--- src/rtl/psx_host_port.sv ---
// Host side of the PSX controller / memory-card serial link.
// Drives SEL, CLK and CMD, samples DAT and watches for the device ACK pulse.
// Each byte request becomes one full-duplex 8-bit transfer, LSB first,
// followed by an ACK window.
module psx_host_port #(
  parameter int CLOCK_MHZ      = 25,
  parameter int BIT_HALF_US    = 2,
  parameter int SEL_SETUP_US   = 20,
  parameter int ACK_TIMEOUT_US = 100
) (
  input  logic       clk,
  input  logic       reset,
  output logic       PSX_clk,
  output logic       PSX_sel,
  output logic       PSX_cmd,
  input  logic       PSX_dat,
  input  logic       PSX_ack,
  input  logic       host_select,
  input  logic [7:0] tx_data,
  input  logic       tx_strobe,
  output logic       ready,
  output logic [7:0] rx_data,
  output logic       rx_strobe,
  output logic       rx_ack
);

  // Terminal counts: the timer restarts at 0 on every state entry, so a
  // phase of N cycles ends when the timer shows N-1.
  localparam logic [15:0] HALF_LAST    = 16'(CLOCK_MHZ * BIT_HALF_US - 1);
  localparam logic [15:0] SETUP_LAST   = 16'(CLOCK_MHZ * SEL_SETUP_US - 1);
  localparam logic [15:0] TIMEOUT_LAST = 16'(CLOCK_MHZ * ACK_TIMEOUT_US - 1);
  localparam logic [15:0] TIMER_MAX    = 16'hFFFF;

  localparam logic [2:0] ST_IDLE      = 3'd0;
  localparam logic [2:0] ST_SEL_SETUP = 3'd1;
  localparam logic [2:0] ST_READY     = 3'd2;
  localparam logic [2:0] ST_CLK_LOW   = 3'd3;
  localparam logic [2:0] ST_CLK_HIGH  = 3'd4;
  localparam logic [2:0] ST_ACK_WAIT  = 3'd5;

  logic [2:0]  state_q, state_d;
  logic [15:0] timer_q, timer_d;
  logic [2:0]  bit_q, bit_d;
  logic [7:0]  tx_q, tx_d;
  logic [7:0]  rx_sh_q, rx_sh_d;
  logic        ack_seen_q, ack_seen_d;
  logic        psx_clk_q, psx_clk_d;
  logic        psx_sel_q, psx_sel_d;
  logic        psx_cmd_q, psx_cmd_d;
  logic        ready_q, ready_d;
  logic [7:0]  rx_data_q, rx_data_d;
  logic        rx_strobe_q, rx_strobe_d;
  logic        rx_ack_q, rx_ack_d;
  logic        dat_s1_q, dat_s2_q;
  logic        ack_s1_q, ack_s2_q;

  // Two-flop synchronizers for the asynchronous device lines, preset to the idle (high) level.
  always_ff @(posedge clk or negedge reset) begin
    if (!reset) begin
      dat_s1_q <= 1'b1;
      dat_s2_q <= 1'b1;
      ack_s1_q <= 1'b1;
      ack_s2_q <= 1'b1;
    end else begin
      dat_s1_q <= PSX_dat;
      dat_s2_q <= dat_s1_q;
      ack_s1_q <= PSX_ack;
      ack_s2_q <= ack_s1_q;
    end
  end

  // Next-state, datapath and registered-output computation.
  always_comb begin
    state_d     = state_q;
    bit_d       = bit_q;
    tx_d        = tx_q;
    rx_sh_d     = rx_sh_q;
    ack_seen_d  = ack_seen_q;
    rx_data_d   = rx_data_q;
    rx_ack_d    = rx_ack_q;
    rx_strobe_d = 1'b0;
    timer_d     = timer_q;

    case (state_q)
      ST_IDLE: begin
        if (host_select) begin
          state_d = ST_SEL_SETUP;
        end else begin
          state_d = ST_IDLE;
        end
      end
      ST_SEL_SETUP: begin
        if (timer_q == SETUP_LAST) begin
          state_d = ST_READY;
        end else begin
          state_d = ST_SEL_SETUP;
        end
      end
      ST_READY: begin
        // ready_q gates acceptance so the cycle right after rx_strobe is not ready yet.
        if (tx_strobe && ready_q) begin
          tx_d    = tx_data;
          bit_d   = 3'd0;
          state_d = ST_CLK_LOW;
        end else begin
          state_d = ST_READY;
        end
      end
      ST_CLK_LOW: begin
        if (timer_q == HALF_LAST) begin
          state_d = ST_CLK_HIGH;
        end else begin
          state_d = ST_CLK_LOW;
        end
      end
      ST_CLK_HIGH: begin
        if (timer_q == HALF_LAST) begin
          // Sample DAT as late as possible in the high phase; LSB arrives first.
          rx_sh_d = {dat_s2_q, rx_sh_q[7:1]};
          if (bit_q == 3'd7) begin
            ack_seen_d = 1'b0;
            state_d    = ST_ACK_WAIT;
          end else begin
            bit_d   = bit_q + 3'd1;
            state_d = ST_CLK_LOW;
          end
        end else begin
          state_d = ST_CLK_HIGH;
        end
      end
      ST_ACK_WAIT: begin
        if (!ack_s2_q) begin
          ack_seen_d = 1'b1;
        end else begin
          ack_seen_d = ack_seen_q;
        end
        if ((ack_seen_q && ack_s2_q) || (timer_q == TIMEOUT_LAST)) begin
          state_d     = ST_READY;
          rx_strobe_d = 1'b1;
          rx_data_d   = rx_sh_q;
          rx_ack_d    = ack_seen_q | ~ack_s2_q;
        end else begin
          state_d = ST_ACK_WAIT;
        end
      end
      default: begin
        state_d = ST_IDLE;
      end
    endcase

    // Dropping host_select ends the packet from any state; an in-flight byte is discarded.
    if (!host_select) begin
      state_d     = ST_IDLE;
      rx_strobe_d = 1'b0;
      rx_data_d   = rx_data_q;
      rx_ack_d    = rx_ack_q;
    end else begin
      state_d = state_d;
    end

    if (state_d != state_q) begin
      timer_d = 16'd0;
    end else if (timer_q != TIMER_MAX) begin
      timer_d = timer_q + 16'd1;
    end else begin
      timer_d = timer_q;
    end

    // Bus outputs follow the state being entered so they change on the same edge.
    psx_sel_d = (state_d == ST_IDLE);
    psx_clk_d = (state_d != ST_CLK_LOW);
    if ((state_d == ST_CLK_LOW) || (state_d == ST_CLK_HIGH)) begin
      psx_cmd_d = tx_d[bit_d];
    end else begin
      psx_cmd_d = 1'b1;
    end
    ready_d = (state_d == ST_READY) && (state_q != ST_ACK_WAIT);
  end

  // State, datapath and output registers.
  always_ff @(posedge clk or negedge reset) begin
    if (!reset) begin
      state_q     <= ST_IDLE;
      timer_q     <= 16'd0;
      bit_q       <= 3'd0;
      tx_q        <= 8'h00;
      rx_sh_q     <= 8'h00;
      ack_seen_q  <= 1'b0;
      psx_clk_q   <= 1'b1;
      psx_sel_q   <= 1'b1;
      psx_cmd_q   <= 1'b1;
      ready_q     <= 1'b0;
      rx_data_q   <= 8'h00;
      rx_strobe_q <= 1'b0;
      rx_ack_q    <= 1'b0;
    end else begin
      state_q     <= state_d;
      timer_q     <= timer_d;
      bit_q       <= bit_d;
      tx_q        <= tx_d;
      rx_sh_q     <= rx_sh_d;
      ack_seen_q  <= ack_seen_d;
      psx_clk_q   <= psx_clk_d;
      psx_sel_q   <= psx_sel_d;
      psx_cmd_q   <= psx_cmd_d;
      ready_q     <= ready_d;
      rx_data_q   <= rx_data_d;
      rx_strobe_q <= rx_strobe_d;
      rx_ack_q    <= rx_ack_d;
    end
  end

  assign PSX_clk   = psx_clk_q;
  assign PSX_sel   = psx_sel_q;
  assign PSX_cmd   = psx_cmd_q;
  assign ready     = ready_q;
  assign rx_data   = rx_data_q;
  assign rx_strobe = rx_strobe_q;
  assign rx_ack    = rx_ack_q;

endmodule

--- config.mk ---
export PLATFORM = ihp-sg13g2
export DESIGN_NAME = psx_host_port
export DESIGN_NICKNAME = d
export VERILOG_FILES = /design/src/rtl/psx_host_port.sv
export SDC_FILE = /design/constraint.sdc
export NUM_CORES = 1
export LEC_CHECK = 0
export BUFFER_PORTS_ARGS = -buffer_cell sg13g2_buf_2
export CORE_MARGIN = 20
export CORE_UTILIZATION = 57
export CTS_BUF_LIST = sg13g2_buf_4 sg13g2_buf_8
export CTS_CLUSTER_DIAMETER = 150
export DETAILED_ROUTE_END_ITERATION = 6
export PLACE_DENSITY_LB_ADDON = 0.1
export RECOVER_POWER = 50
export SYNTH_ARGS = -nofsm -noshare
export SYNTH_HDL_FRONTEND = slang
export SYNTH_SLANG_ARGS = --single-unit
--- constraint.sdc ---
create_clock -name clk -period 1.88 [get_ports clk]
set_input_delay 0.188 -clock clk [delete_from_list [all_inputs] [get_ports clk]]
set_output_delay 0.188 -clock clk [all_outputs]
set_load 0.01 [all_outputs]
# Word level (Yosys, flattened, before mapping)
# Cells that the tools add are included.
dict set report totals {
  regBits 57
  latchBits 0
  ramBits 0
  mem_bits_ro 0
  elab_cells 79
  mem_count 0
}
dict set report classes {
  n_addsub 2
  mul 0
  div 0
  order_cmp 1
  n_eq_ne 19
  shift 0
  n_mux 26
  bitwise_logic 2
  n_reduce_logical 12
}
# cell n
set ops {}
lappend ops {{$mux W16} 2}
lappend ops {{$mux W3} 8}
lappend ops {{$pmux W3 S6} 1}
lappend ops {{$add A16 B1 Y16 const B} 1}
lappend ops {{$eq A16 B12 Y1 const B} 1}
lappend ops {{$eq A16 B6 Y1 const B} 1}
lappend ops {{$eq A16 B9 Y1 const B} 1}
lappend ops {{$mux W8} 2}
lappend ops {{$ne A16 B16 Y1 const B} 1}
lappend ops {{$eq A3 B2 Y1 const B} 4}
lappend ops {{$eq A3 B3 Y1 const B} 4}
lappend ops {{$mux W1} 9}
lappend ops {{$logic_not A3 Y1} 2}
lappend ops {{$ne A2 B2 Y1 const B} 3}
lappend ops {{$pmux W3 S2} 1}
lappend ops {{$lt A3 B4 Y1 const B} 1}
lappend ops {{$reduce_and A4 Y1} 1}
lappend ops {{$reduce_bool A2 Y1} 2}
lappend ops {{$add A3 B1 Y3 const B} 1}
lappend ops {{$bmux W1 S3} 1}
lappend ops {{$eq A3 B1 Y1 const B} 1}
lappend ops {{$logic_and A1 B1 Y1} 3}
lappend ops {{$ne A3 B2 Y1 const B} 1}
lappend ops {{$ne A3 B3 Y1} 1}
lappend ops {{other kinds (8)} 9}

# Depth between registers and ports, before layout
# Gate-level depths: netlist of the first run.
dict set report depth {
  word_depth 8
  depth_mapped 10
  ltp_nobuf 8
}

# Least setup slack after synthesis of the first run
# No wires, ideal clock.
dict set report synth_path {
  kind {register to register}
  from {register timer_q[12]}
  to {register timer_q[8]}
  setup_time_ps 118
  arrival_ps 1497
  setup_slack_ps 265
  path_stages_with_launch 9
  path_buffers 1
  synth_period_minus_slack_ps 1615
  cell_sequence {dfrbpq_1 > or4_1 > or4_1 > o21ai_1 > nand2b_1 > o21ai_1 > xor2_1 > buf_8 > and3_1}
}
dict set report synth_via {
  elab_chain_cells 7
  word_cells_on_any_way 14
  classes_between {eq/ne (5); mux (7); reduce/logical (2)}
}
# element line
set synth_lines {}
lappend synth_lines {{start, declared} 42} ;# logic [15:0] timer_q, timer_d;
lappend synth_lines {{start signal, assigned} 198} ;# timer_q <= timer_d;
lappend synth_lines {{$eq A16 B12 Y1} 137} ;# if ((ack_seen_q && ack_s2_q) || (timer_q == TIMEOUT_LAST)) begin
lappend synth_lines {{$logic_or A1 B1 Y1} 137}
lappend synth_lines {{$mux W3} 137}
lappend synth_lines {{$pmux W3 S6} 84} ;# case (state_q)
lappend synth_lines {{$mux W3} 152} ;# if (!host_select) begin
lappend synth_lines {{$ne A3 B3 Y1} 161} ;# if (state_d != state_q) begin
lappend synth_lines {{$mux W16 or $reduce_bool A2 Y1 (tied branches)} --}
# Parallel ways exist; a longest one is shown, timed or not.
# A chain may end at the register's enable or synchronous reset.

# Worst setup path in the final report of the first run
dict set report layout_path {
  from {register timer_q[13]}
  to {register timer_q[12]}
}
# The elaborated chain is that of the path after synthesis.

==> impl_metrics.py, run 1 <==
metrics = {
    "synth": {
        "ys.flop_type": "dfrbpq_1",
        "synth.area.top_cells": "dfrbpq_1 (57%), mux2_1 (8.9%), and3_1 (4.4%)",
        "synth_fp_nets": 260,
        "syn_avg_cell_area_um2": 19.87,
        "yosysSeqAreaShare": 0.5713,
        "synth_seq_cells": 57,
        "synth_top_area_cell": "dfrbpq_1",
        "netlist_area_mm2": 0.004888,
        "ys_warn_count": 1,
        "synth_cells": 246,
        "synth_top_area_frac": 0.5713,
        "synth.distinct_cells": 30,
    },
    "sta": {
        "post-route-min-period_ps": 1746,
        "finClkSkew_ps": 2.300,
        "hold_viol_final": 0,
        "rsz0062_at_grt": "no",
        "slew_headroom": 0.9048,
        "hold_slack_ps": 48.18,
        "tightestPinTransition_ps": 238.8,
        "slew_violations": 0,
        "fmax_mhz": 572.6,
        "setup_tns_ps": 0,
        "setup_viol": 0,
        "post-route-period-util": 0.9289,
        "drv_fanout": 1,
    },
    "min_path": {
        "min_from": "tx_data[7]",
        "hold_end": "tx_q[7]",
        "hold_path.class": "in -> reg",
        "min_path_cells": 2,
    },
    "layout": {
        "fillers": 345,
        "fin_nets": 332,
        "area_delta_synth_final_pct": 17.71,
        "layout_commonest_cell": "dfrbpq_1",
        "drive_above_1_share": 0.1424,
        "diodes": 0,
        "final_cell_mix": "dfrbpq_1 (57), buf_1 (31), inv_1 (28)",
    },
    "power_and_ir_drop": {
        "peakVddDrop_v": 0.004493,
        "total_power_mw": 2.732,
        "p_leak_nw": 178.0,
        "power_density_mw_per_mm2": 474.8,
    },
    "clocking": {
        "cts-root-buf": "buf_4",
        "cts.sinks": 57,
        "clockBufferDepth": 2,
        "cts_buffers": 17,
        "cts_htree_levels": 4,
        "clk_pin_slew_ps": 30,
        "clock_latency_ps": 330,
        "cts_tree": "done",
    },
    "setup_path": {
        "crit_required_ps": 2090,
        "path_depth": 9,
        "critPathTopFamily": "simple AND/OR/NAND/NOR gates",
        "end_kind": "register",
        "crit_buf_inv": 2,
        "cp_slowest_cell": "or4_1",
        "crit_path_start": "timer_q[13]",
        "r2r_end": "timer_q[12]",
        "crit_chain": "or4_1 -> or4_1 -> o21ai_1 -> nand4_1 -> and3_1 -> a221oi_1 -> buf_2 -> buf_2 -> and3_1",
        "reg2reg_slack_ps": 130,
        "critPathMaxStageDelay_ps": 260,
        "worstSetupStartpointType": "register",
        "reg2regPathDepth": 9,
        "r2r_start": "timer_q[13]",
        "crit_fanout": 8,
        "critPathKind": "reg -> reg",
        "worstPathArrival_ps": 1960,
    },
    "die": {
        "io_pins": 28,
        "die_area_mm2": 0.01758,
        "die_w_um": 132.6,
        "rows": 23,
        "start_util": 0.6101,
        "core_area_mm2": 0.008012,
        "fp.dieH_um": 132.6,
        "tap_cells": 0,
    },
    "global_route": {
        "antenna_found_initial": 0,
        "grt_overflow_total": 0,
        "grt_pass1_wl_um": 12200,
        "grt_max_degree": 17,
        "first_global_vias": 1976,
        "grt_usage": 0.06400,
    },
    "detailed_routing": {
        "via_count": 1978,
        "drc_errors": 0,
        "dr.pass1.iters": 4,
        "vias_per_cell": 6.124,
        "ant_nets": 0,
        "wl_per_cell_um": 23.85,
        "drt-total-wl_um": 7702,
        "drtIter0Drc": 85,
    },
    "outcome": {
        "status": "complete, but fails checks",
        "violations": "max-fanout violations",
    },
    "placed_design": {
        "place.gp.congestion": 0.4712,
        "io_buffers": 27,
        "dp_hpwl_um": 5829,
    },
    "flow_run": {
        "cap_violations": 0,
    },
}
synthesized netlist by cell type, drive strengths merged, types with 4 or more instances:
master and instances:
a21oi 7, and2 7, and3 17, and4 4
buf 7, dfrbpq 57, inv 21, mux2 24
nand2 12, nand2b 6, nand3 11, nand4 8
nor2 15, nor3 5, nor4 4, o21ai 11
or4 4, xnor2 6
timing repair:
item / 4_1_cts / 5_1_grt
endpoints found under the hold margin: 2 / 0
setup buffers: 0 / 2
gates resized for setup: 0 / 1
setup endpoints to repair: 0 / 15
hold buffers: 2 / 0
stage by stage:
step | utilization | instances | worst slack [ps] | instance area [um2]
after floorplan | - | 246 | 265.3 | 4888
after global placement | 0.6576 | 295 | 130.5 | 5269
after detailed placement | 0.6576 | 295 | 53.25 | 5269
after CTS | 0.7154 | 321 | 39.45 | 5732
after global routing | 0.7181 | 323 | 17.78 | 5753
final | 0.7181 | 323 | 133.7 | 5753
worst max-delay path by stage:
| stage | endpoint | slack [ps] |
|---|---|---|
| CTS | timer_q[12] | 40 |
| global route | timer_q[12] | 20 |
| detailed placement | timer_q[2] | 50 |
| global placement | timer_q[15] | 130 |
| finish | timer_q[12] | 130 |
| floorplan | timer_q[8] | 270 |
sequential cells by signal (all words and copies together) (netlist names), 3 cells and up:
signal / cells
rx_data: 8
timer_q: 16
rx_sh_q: 8
bit_q: 3
tx_q: 8
state_q: 3
cells by family (layout without fill, tap and decap cells):
group,Yosys count,after routing,share of synthesized area
AO/OA/AOI/OAI,25,25,0.05195
XOR/XNOR,9,9,0.02673
buffers and inverters,28,105,0.03935
flip-flops,57,57,0.5713
multiplexers,26,26,0.1047
AND/OR/NAND/NOR,101,101,0.2060
area by class of cell:
type,count,area [um2],share of cell area
clock inverters,7,38.10,0.006623
inverters,21,114.3,0.01987
clock buffers,17,391.9,0.06812
flip-flops and latches,57,2792,0.4853
repair buffers,60,502.6,0.08735
multi-input cells,161,1914,0.3327
per-layer routing:
layer | routed length, um | global-route usage
Metal2 | 4159 | 0.1639
Metal3 | 3365 | 0.1000
Metal4 | 178 | 0
Metal5 | 0 | 0
report_power, final:
part	total (mW)	switching [mW]	internal, mW
logic	0.0765	0.0456	0.0309
registers	1.66	0.00936	1.65
clock network	0.996	0.345	0.650
total	2.73	0.400	2.33
Power figures use the tool's default switching activity.
==> run 2: changes to the inputs <==
--- a/config.mk
+++ b/config.mk
@@ -13,6 +13,7 @@
 export DETAILED_ROUTE_END_ITERATION = 6
 export PLACE_DENSITY_LB_ADDON = 0.1
 export RECOVER_POWER = 50
+export SETUP_SLACK_MARGIN = 0.3
 export SYNTH_ARGS = -nofsm -noshare
 export SYNTH_HDL_FRONTEND = slang
 export SYNTH_SLANG_ARGS = --single-unit
==> constraint.sdc (replaced) <==
create_clock -name clk -period 1.8 [get_ports clk]
set_input_delay 0.18 -clock clk [delete_from_list [all_inputs] [get_ports clk]]
set_output_delay 0.18 -clock clk [all_outputs]
set_load 0.01 [all_outputs]
==> impl_metrics.py, run 2 (synthesis gave the netlist of run 1 again) <==
metrics = {
    "outcome": {
        "status": "complete, but fails checks",
        "violations": "max-fanout violations",
    },
    "min_path": {
        "hold_path.class": "in -> reg",
        "min_from": "tx_data[3]",
    },
    "layout": {
        "top_register": "timer_q",
        "fillers": 336,
        "diodes": 0,
        "seq_area_mm2": 0.002805,
        "drive_above_1_share": 0.1875,
        "layout.cells.non_filler": 336,
        "fin_nets": 345,
        "final_cell_mix": "dfrbpq_1 (50), buf_1 (39), buf_2 (29)",
        "area_delta_synth_final_pct": 21.16,
        "multi_input_area_mm2": 0.001940,
        "largest_reg_flops": 16,
        "layout_commonest_cell": "dfrbpq_1",
    },
    "setup_path": {
        "critPathMaxStageDelay_ps": 250,
        "reg2reg_slack_ps": 90,
        "worstSetupStartpointType": "register",
        "path_common_cell": "or4_1",
        "crit_path_start": "timer_q[9]",
        "crit_required_ps": 2010,
        "worstPathArrival_ps": 1910,
        "crit_chain": "or4_1 -> or4_1 -> o21ai_1 -> nand4_1 -> buf_1 -> and3_1 -> a221oi_1 -> buf_2 -> and4_1",
        "cp_slowest_cell": "or4_1",
        "critPathKind": "reg -> reg",
        "r2r_start": "timer_q[9]",
        "crit_fanout": 8,
        "end_kind": "register",
    },
    "sta": {
        "post-route-period-util": 0.9488,
        "setup_tns_ps": 0,
        "slew_headroom": 0.9015,
        "tightestPinTransition_ps": 246.9,
        "finClkSkew_ps": 3.676,
        "drv_fanout": 1,
        "post-route-min-period_ps": 1708,
        "slew_violations": 0,
        "setup_viol": 0,
        "fmax_mhz": 585.5,
        "hold_viol_final": 0,
        "rsz0062_at_grt": "yes",
    },
    "clocking": {
        "cts_buffers": 17,
        "cts_htree_levels": 4,
        "clk_pin_slew_ps": 30,
        "clockBufferDepth": 2,
        "cts-root-buf": "buf_4",
        "clock_latency_ps": 320,
        "cts_tree": "done",
        "cts.sinks": 57,
    },
    "die": {
        "tap_cells": 0,
        "core_area_mm2": 0.008012,
        "die_area_mm2": 0.01758,
        "start_util": 0.6101,
        "die_w_um": 132.6,
        "rows": 23,
        "fp.dieH_um": 132.6,
        "io_pins": 28,
    },
    "detailed_routing": {
        "drt-total-wl_um": 8471,
        "via_count": 2084,
        "dr.pass1.iters": 4,
        "drtIter0Drc": 116,
        "drc_errors": 0,
        "ant_nets": 0,
        "vias_per_cell": 6.202,
        "wl_per_cell_um": 25.21,
    },
    "flow_run": {
        "cap_violations": 0,
    },
    "global_route": {
        "antenna_found_initial": 0,
        "grt_usage": 0.06758,
        "grt_pass1_wl_um": 13230,
        "first_global_vias": 2180,
        "grt_max_degree": 17,
        "grt_overflow_total": 0,
    },
    "placed_design": {
        "io_buffers": 27,
        "dp_cells": 289,
        "dp_hpwl_um": 5800,
        "place.gp.congestion": 0.4855,
    },
    "power_and_ir_drop": {
        "power_density_mw_per_mm2": 482.6,
        "peakVddDrop_v": 0.003612,
        "p_leak_nw": 171.6,
    },
}
-- run 2: cell count changes in the layout (fill, tap and decap cells not counted), sizes merged --
cell / change
buf: +13
-- run 2: path summary, 6_finish.rpt --
kind	end	cells after the start
setup / recovery	timer_q[10]	9
hold / removal	tx_q[3]	2
setup reg to reg	timer_q[10]	9
hold reg to reg	dat_s2_q	0
max in group asynchronous	timer_q[12]	3
min in group asynchronous	tx_q[1]	1
-- run 2: final cells by class --
class / instances / area share
Inverter: 21 / 0.01961
Clock buffer: 17 / 0.06618
Clock inverter: 7 / 0.006434
Sequential cell: 57 / 0.4737
Multi-Input combinational cell: 161 / 0.3275
Timing Repair Buffer: 73 / 0.1066
-- run 2: per-layer routing --
layer	global-route usage	share of wire	vias up	wire length, um
Metal4	0.005626	0.038	4	319
Metal3	0.1087	0.43	48	3602
Metal5	0	0.0040	-	34
Metal1	-	-	1095	-
Metal2	0.1634	0.53	937	4515
-- run 2: report_power, final --
| group | total [mW] | internal [mW] | switching [mW] |
|---|---|---|---|
| Sequential | 1.73 | 1.72 | 0.00904 |
| Clock | 1.04 | 0.678 | 0.365 |
| Combinational | 0.0807 | 0.0321 | 0.0485 |
| Total | 2.86 | 2.44 | 0.423 |
-- run 2: through the flow --
step | total power [mW] | hold slack [ps] | worst slack (ps) | utilization | cell area, um2
final | 2.858 | 47.84 | 92.15 | 0.7391 | 5922
after global routing | 2.935 | 27.61 | 1.548 | 0.7391 | 5922
after CTS | 2.871 | 35.62 | 153.7 | 0.7208 | 5775
after detailed placement | 1.821 | 184.2 | 90.07 | 0.6519 | 5224
after global placement | 1.820 | 184.8 | 106.5 | 0.6519 | 5224
after floorplan | 1.780 | 183.6 | 210.9 | - | 4903
-- run 2: what timing repair did --
action,4_1_cts,5_1_grt
pin swaps,7,22
gates resized for setup,5,18
hold endpoints to repair,2,0
endpoints found under the setup margin,24,31
setup buffers,11,10
hold buffers,2,0
-- run 2: worst max-delay path: cells and delay by family (launching register included) --
kind | cells | cell delay (ps)
flops | 1 | 190
buf+inv | 2 | 290
compound gates | 2 | 230
simple gates | 5 | 870
==> run 3: changes to the inputs <==
--- a/config.mk
+++ b/config.mk
@@ -5,6 +5,7 @@
 export SDC_FILE = /design/constraint.sdc
 export NUM_CORES = 1
 export LEC_CHECK = 0
+export ABC_AREA = 1
 export BUFFER_PORTS_ARGS = -buffer_cell sg13g2_buf_2
 export CORE_MARGIN = 20
 export CORE_UTILIZATION = 57
==> impl_metrics.py, run 3 <==
metrics = {
    "detailed_routing": {
        "vias_per_cell": 5.676,
        "metal3_length_um": 3859,
        "wl_metal4_um": 571,
        "via_count": 2435,
        "drt-total-wl_um": 9006,
        "drc_errors": 0,
        "wl_per_cell_um": 20.99,
        "dr.pass1.iters": 4,
        "ant_nets": 0,
        "drtIter0Drc": 146,
        "drt-metal2-wl_um": 4575,
    },
    "clocking": {
        "clockBufferDepth": 2,
        "cts_buffers": 17,
        "cts.sinks": 57,
        "cts-root-buf": "buf_4",
        "cts_tree": "done",
        "clock_latency_ps": 320,
        "cts_htree_levels": 4,
        "clk_pin_slew_ps": 30,
    },
    "synth": {
        "synthXorXnorAreaFrac": 0.04901,
        "synth_comb_area_leader": "simple AND/OR/NAND/NOR gates",
        "synth_top_area_frac": 0.5546,
        "yosysSeqAreaShare": 0.5546,
        "syn_avg_cell_area_um2": 16.40,
        "synth_most_common_cell": "dfrbpq_1",
        "synth_top_area_cell": "dfrbpq_1",
        "synth_compound_area_frac": 0.09044,
        "netlist_area_mm2": 0.005035,
        "ys.flop_type": "dfrbpq_1",
        "synth_common_cells": "dfrbpq_1 (57), nand2_1 (47), inv_1 (44)",
        "synth.area.top_cells": "dfrbpq_1 (55%), nand2_1 (6.8%), inv_1 (4.8%)",
        "ys_warn_count": 1,
        "synth_fp_nets": 321,
        "synth.distinct_cells": 24,
        "synth_cells": 307,
        "synth-simple-area-share": 0.2155,
        "muxShareOfSynthArea": 0.01802,
        "synth_seq_cells": 57,
    },
    "layout": {
        "drive_above_1_share": 0.2890,
        "fin_nets": 438,
        "area_delta_synth_final_pct": 28.29,
        "largest_reg_flops": 16,
        "fillers": 350,
        "diodes": 0,
        "top_register": "timer_q",
        "final_cell_mix": "buf_1 (71), inv_1 (47), dfrbpq_1 (44)",
        "layout_commonest_cell": "buf_1",
    },
    "sta": {
        "slew_violations": 0,
        "fmax_mhz": 615.9,
        "setup_viol": 0,
        "tightestPinTransition_ps": 236.0,
        "rsz0062_at_grt": "yes",
        "post-route-period-util": 0.9020,
        "hold_viol_final": 0,
        "setup_tns_ps": 0,
        "slew_headroom": 0.9059,
        "finClkSkew_ps": 3.385,
        "post-route-min-period_ps": 1624,
        "drv_fanout": 1,
    },
    "setup_path": {
        "critPathKind": "reg -> reg",
        "worstPathArrival_ps": 1830,
        "worstSetupStartpointType": "register",
        "crit_fanout": 6,
        "crit_required_ps": 2000,
        "end_kind": "register",
        "crit_path_start": "timer_q[4]",
        "r2r_start": "timer_q[4]",
        "reg2regPathDepth": 16,
    },
    "die": {
        "fp.dieH_um": 134.0,
        "die_area_mm2": 0.01795,
        "rows": 24,
        "die_w_um": 134.0,
        "start_util": 0.5929,
        "tap_cells": 0,
        "core_area_mm2": 0.008491,
        "io_pins": 28,
    },
    "placed_design": {
        "place.gp.congestion": 0.4972,
        "io_buffers": 27,
        "dp_hpwl_um": 5647,
    },
    "power_and_ir_drop": {
        "clkPwrFrac": 0.358,
        "power_switching_mw": 0.4425,
        "p_leak_nw": 177.1,
        "p_sw_frac": 0.1522,
        "power_density_mw_per_mm2": 450.0,
        "p_int_mw": 2.464,
        "p_comb_frac": 0.043,
        "peakVddDrop_v": 0.004769,
        "total_power_mw": 2.907,
        "pwr-share-seq": 0.599,
    },
    "global_route": {
        "grt_usage": 0.06910,
        "antenna_found_initial": 0,
        "grt_max_degree": 17,
        "grt_overflow_total": 0,
        "first_global_vias": 2423,
        "grt_pass1_wl_um": 13790,
    },
    "outcome": {
        "status": "complete, but fails checks",
        "violations": "max-fanout violations",
    },
    "min_path": {
        "min_path_cells": 2,
        "min_from": "tx_data[2]",
        "hold_path.class": "in -> reg",
    },
    "flow_run": {
        "cap_violations": 0,
    },
}
-- run 3: power by group through the flow --
stage / registers, mW / logic [mW] / clock network, mW
floorplan: 1.75 / 0.0413 / 0
global placement: 1.75 / 0.0865 / 0
detailed placement: 1.75 / 0.0879 / 0
CTS: 1.74 / 0.105 / 1.06
global route: 1.74 / 0.136 / 1.11
finish: 1.74 / 0.126 / 1.04
-- run 3: timing repair --
action | 4_1_cts | 5_1_grt
pin swaps | 8 | 22
endpoints found under the setup margin | 17 | 24
resized for setup | 34 | 33
endpoints found under the hold margin | 2 | 0
setup buffers | 33 | 21
hold buffers | 2 | 0
-- run 3: layer usage --
metal   GRT usage  part of all wire
Metal2     0.1638              0.51
Metal3     0.1162              0.43
Metal5          0                 0
Metal4   0.002408             0.063
-- run 3: cells by family after synthesis --
group / Yosys count
simple gates: 131
compound gates: 44
xor+xnor: 17
buf+inv: 53
flops: 57
mux: 5
-- run 3: cell type report --
class,instances,area [um2],area share
Multi-Input combinational cell,197,2038,0.3154
Inverter,44,246.8,0.03820
Clock buffer,17,391.9,0.06067
Timing Repair Buffer,107,929.0,0.1438
Sequential cell,57,2816,0.4360
Clock inverter,7,38.10,0.005899
-- run 3: worst max-delay path: stages, from the launching register on --
cell	delay (ps)
dfrbpq_2	200
nand2_2	60
inv_2	40
nand2_2	70
nor2_2	100
nand2_2	90
nand2_2	50
nand2b_1	80
nor2_2	70
nand3_1	110
buf_2	110
nand2_2	40
xnor2_1	90
nand3_1	110
buf_4	120
buf_4	100
a21oi_2	60
-- run 3: final timing paths --
kind / end / slack (ps)
min in group asynchronous: dat_s1_q / 140
min: tx_q[2] / 70
max: timer_q[1] / 180
max in group asynchronous: rx_data[0] / 1110
max reg2reg: timer_q[1] / 180
min reg2reg: dat_s2_q / 200
-- run 3: metrics by stage --
step                      std cells  instance area [um2]  hold WS [ps]    util  setup WS [ps]
after floorplan                 307                 5035         183.6       -          317.0
after global placement          349                 5354         186.9  0.6306          15.33
after detailed placement        349                 5354         188.8  0.6306         -5.351
after CTS                       408                 6171         54.15  0.7267          289.7
after global routing            429                 6459         45.60  0.7607          79.94
final                           429                 6459         67.20  0.7607          176.3
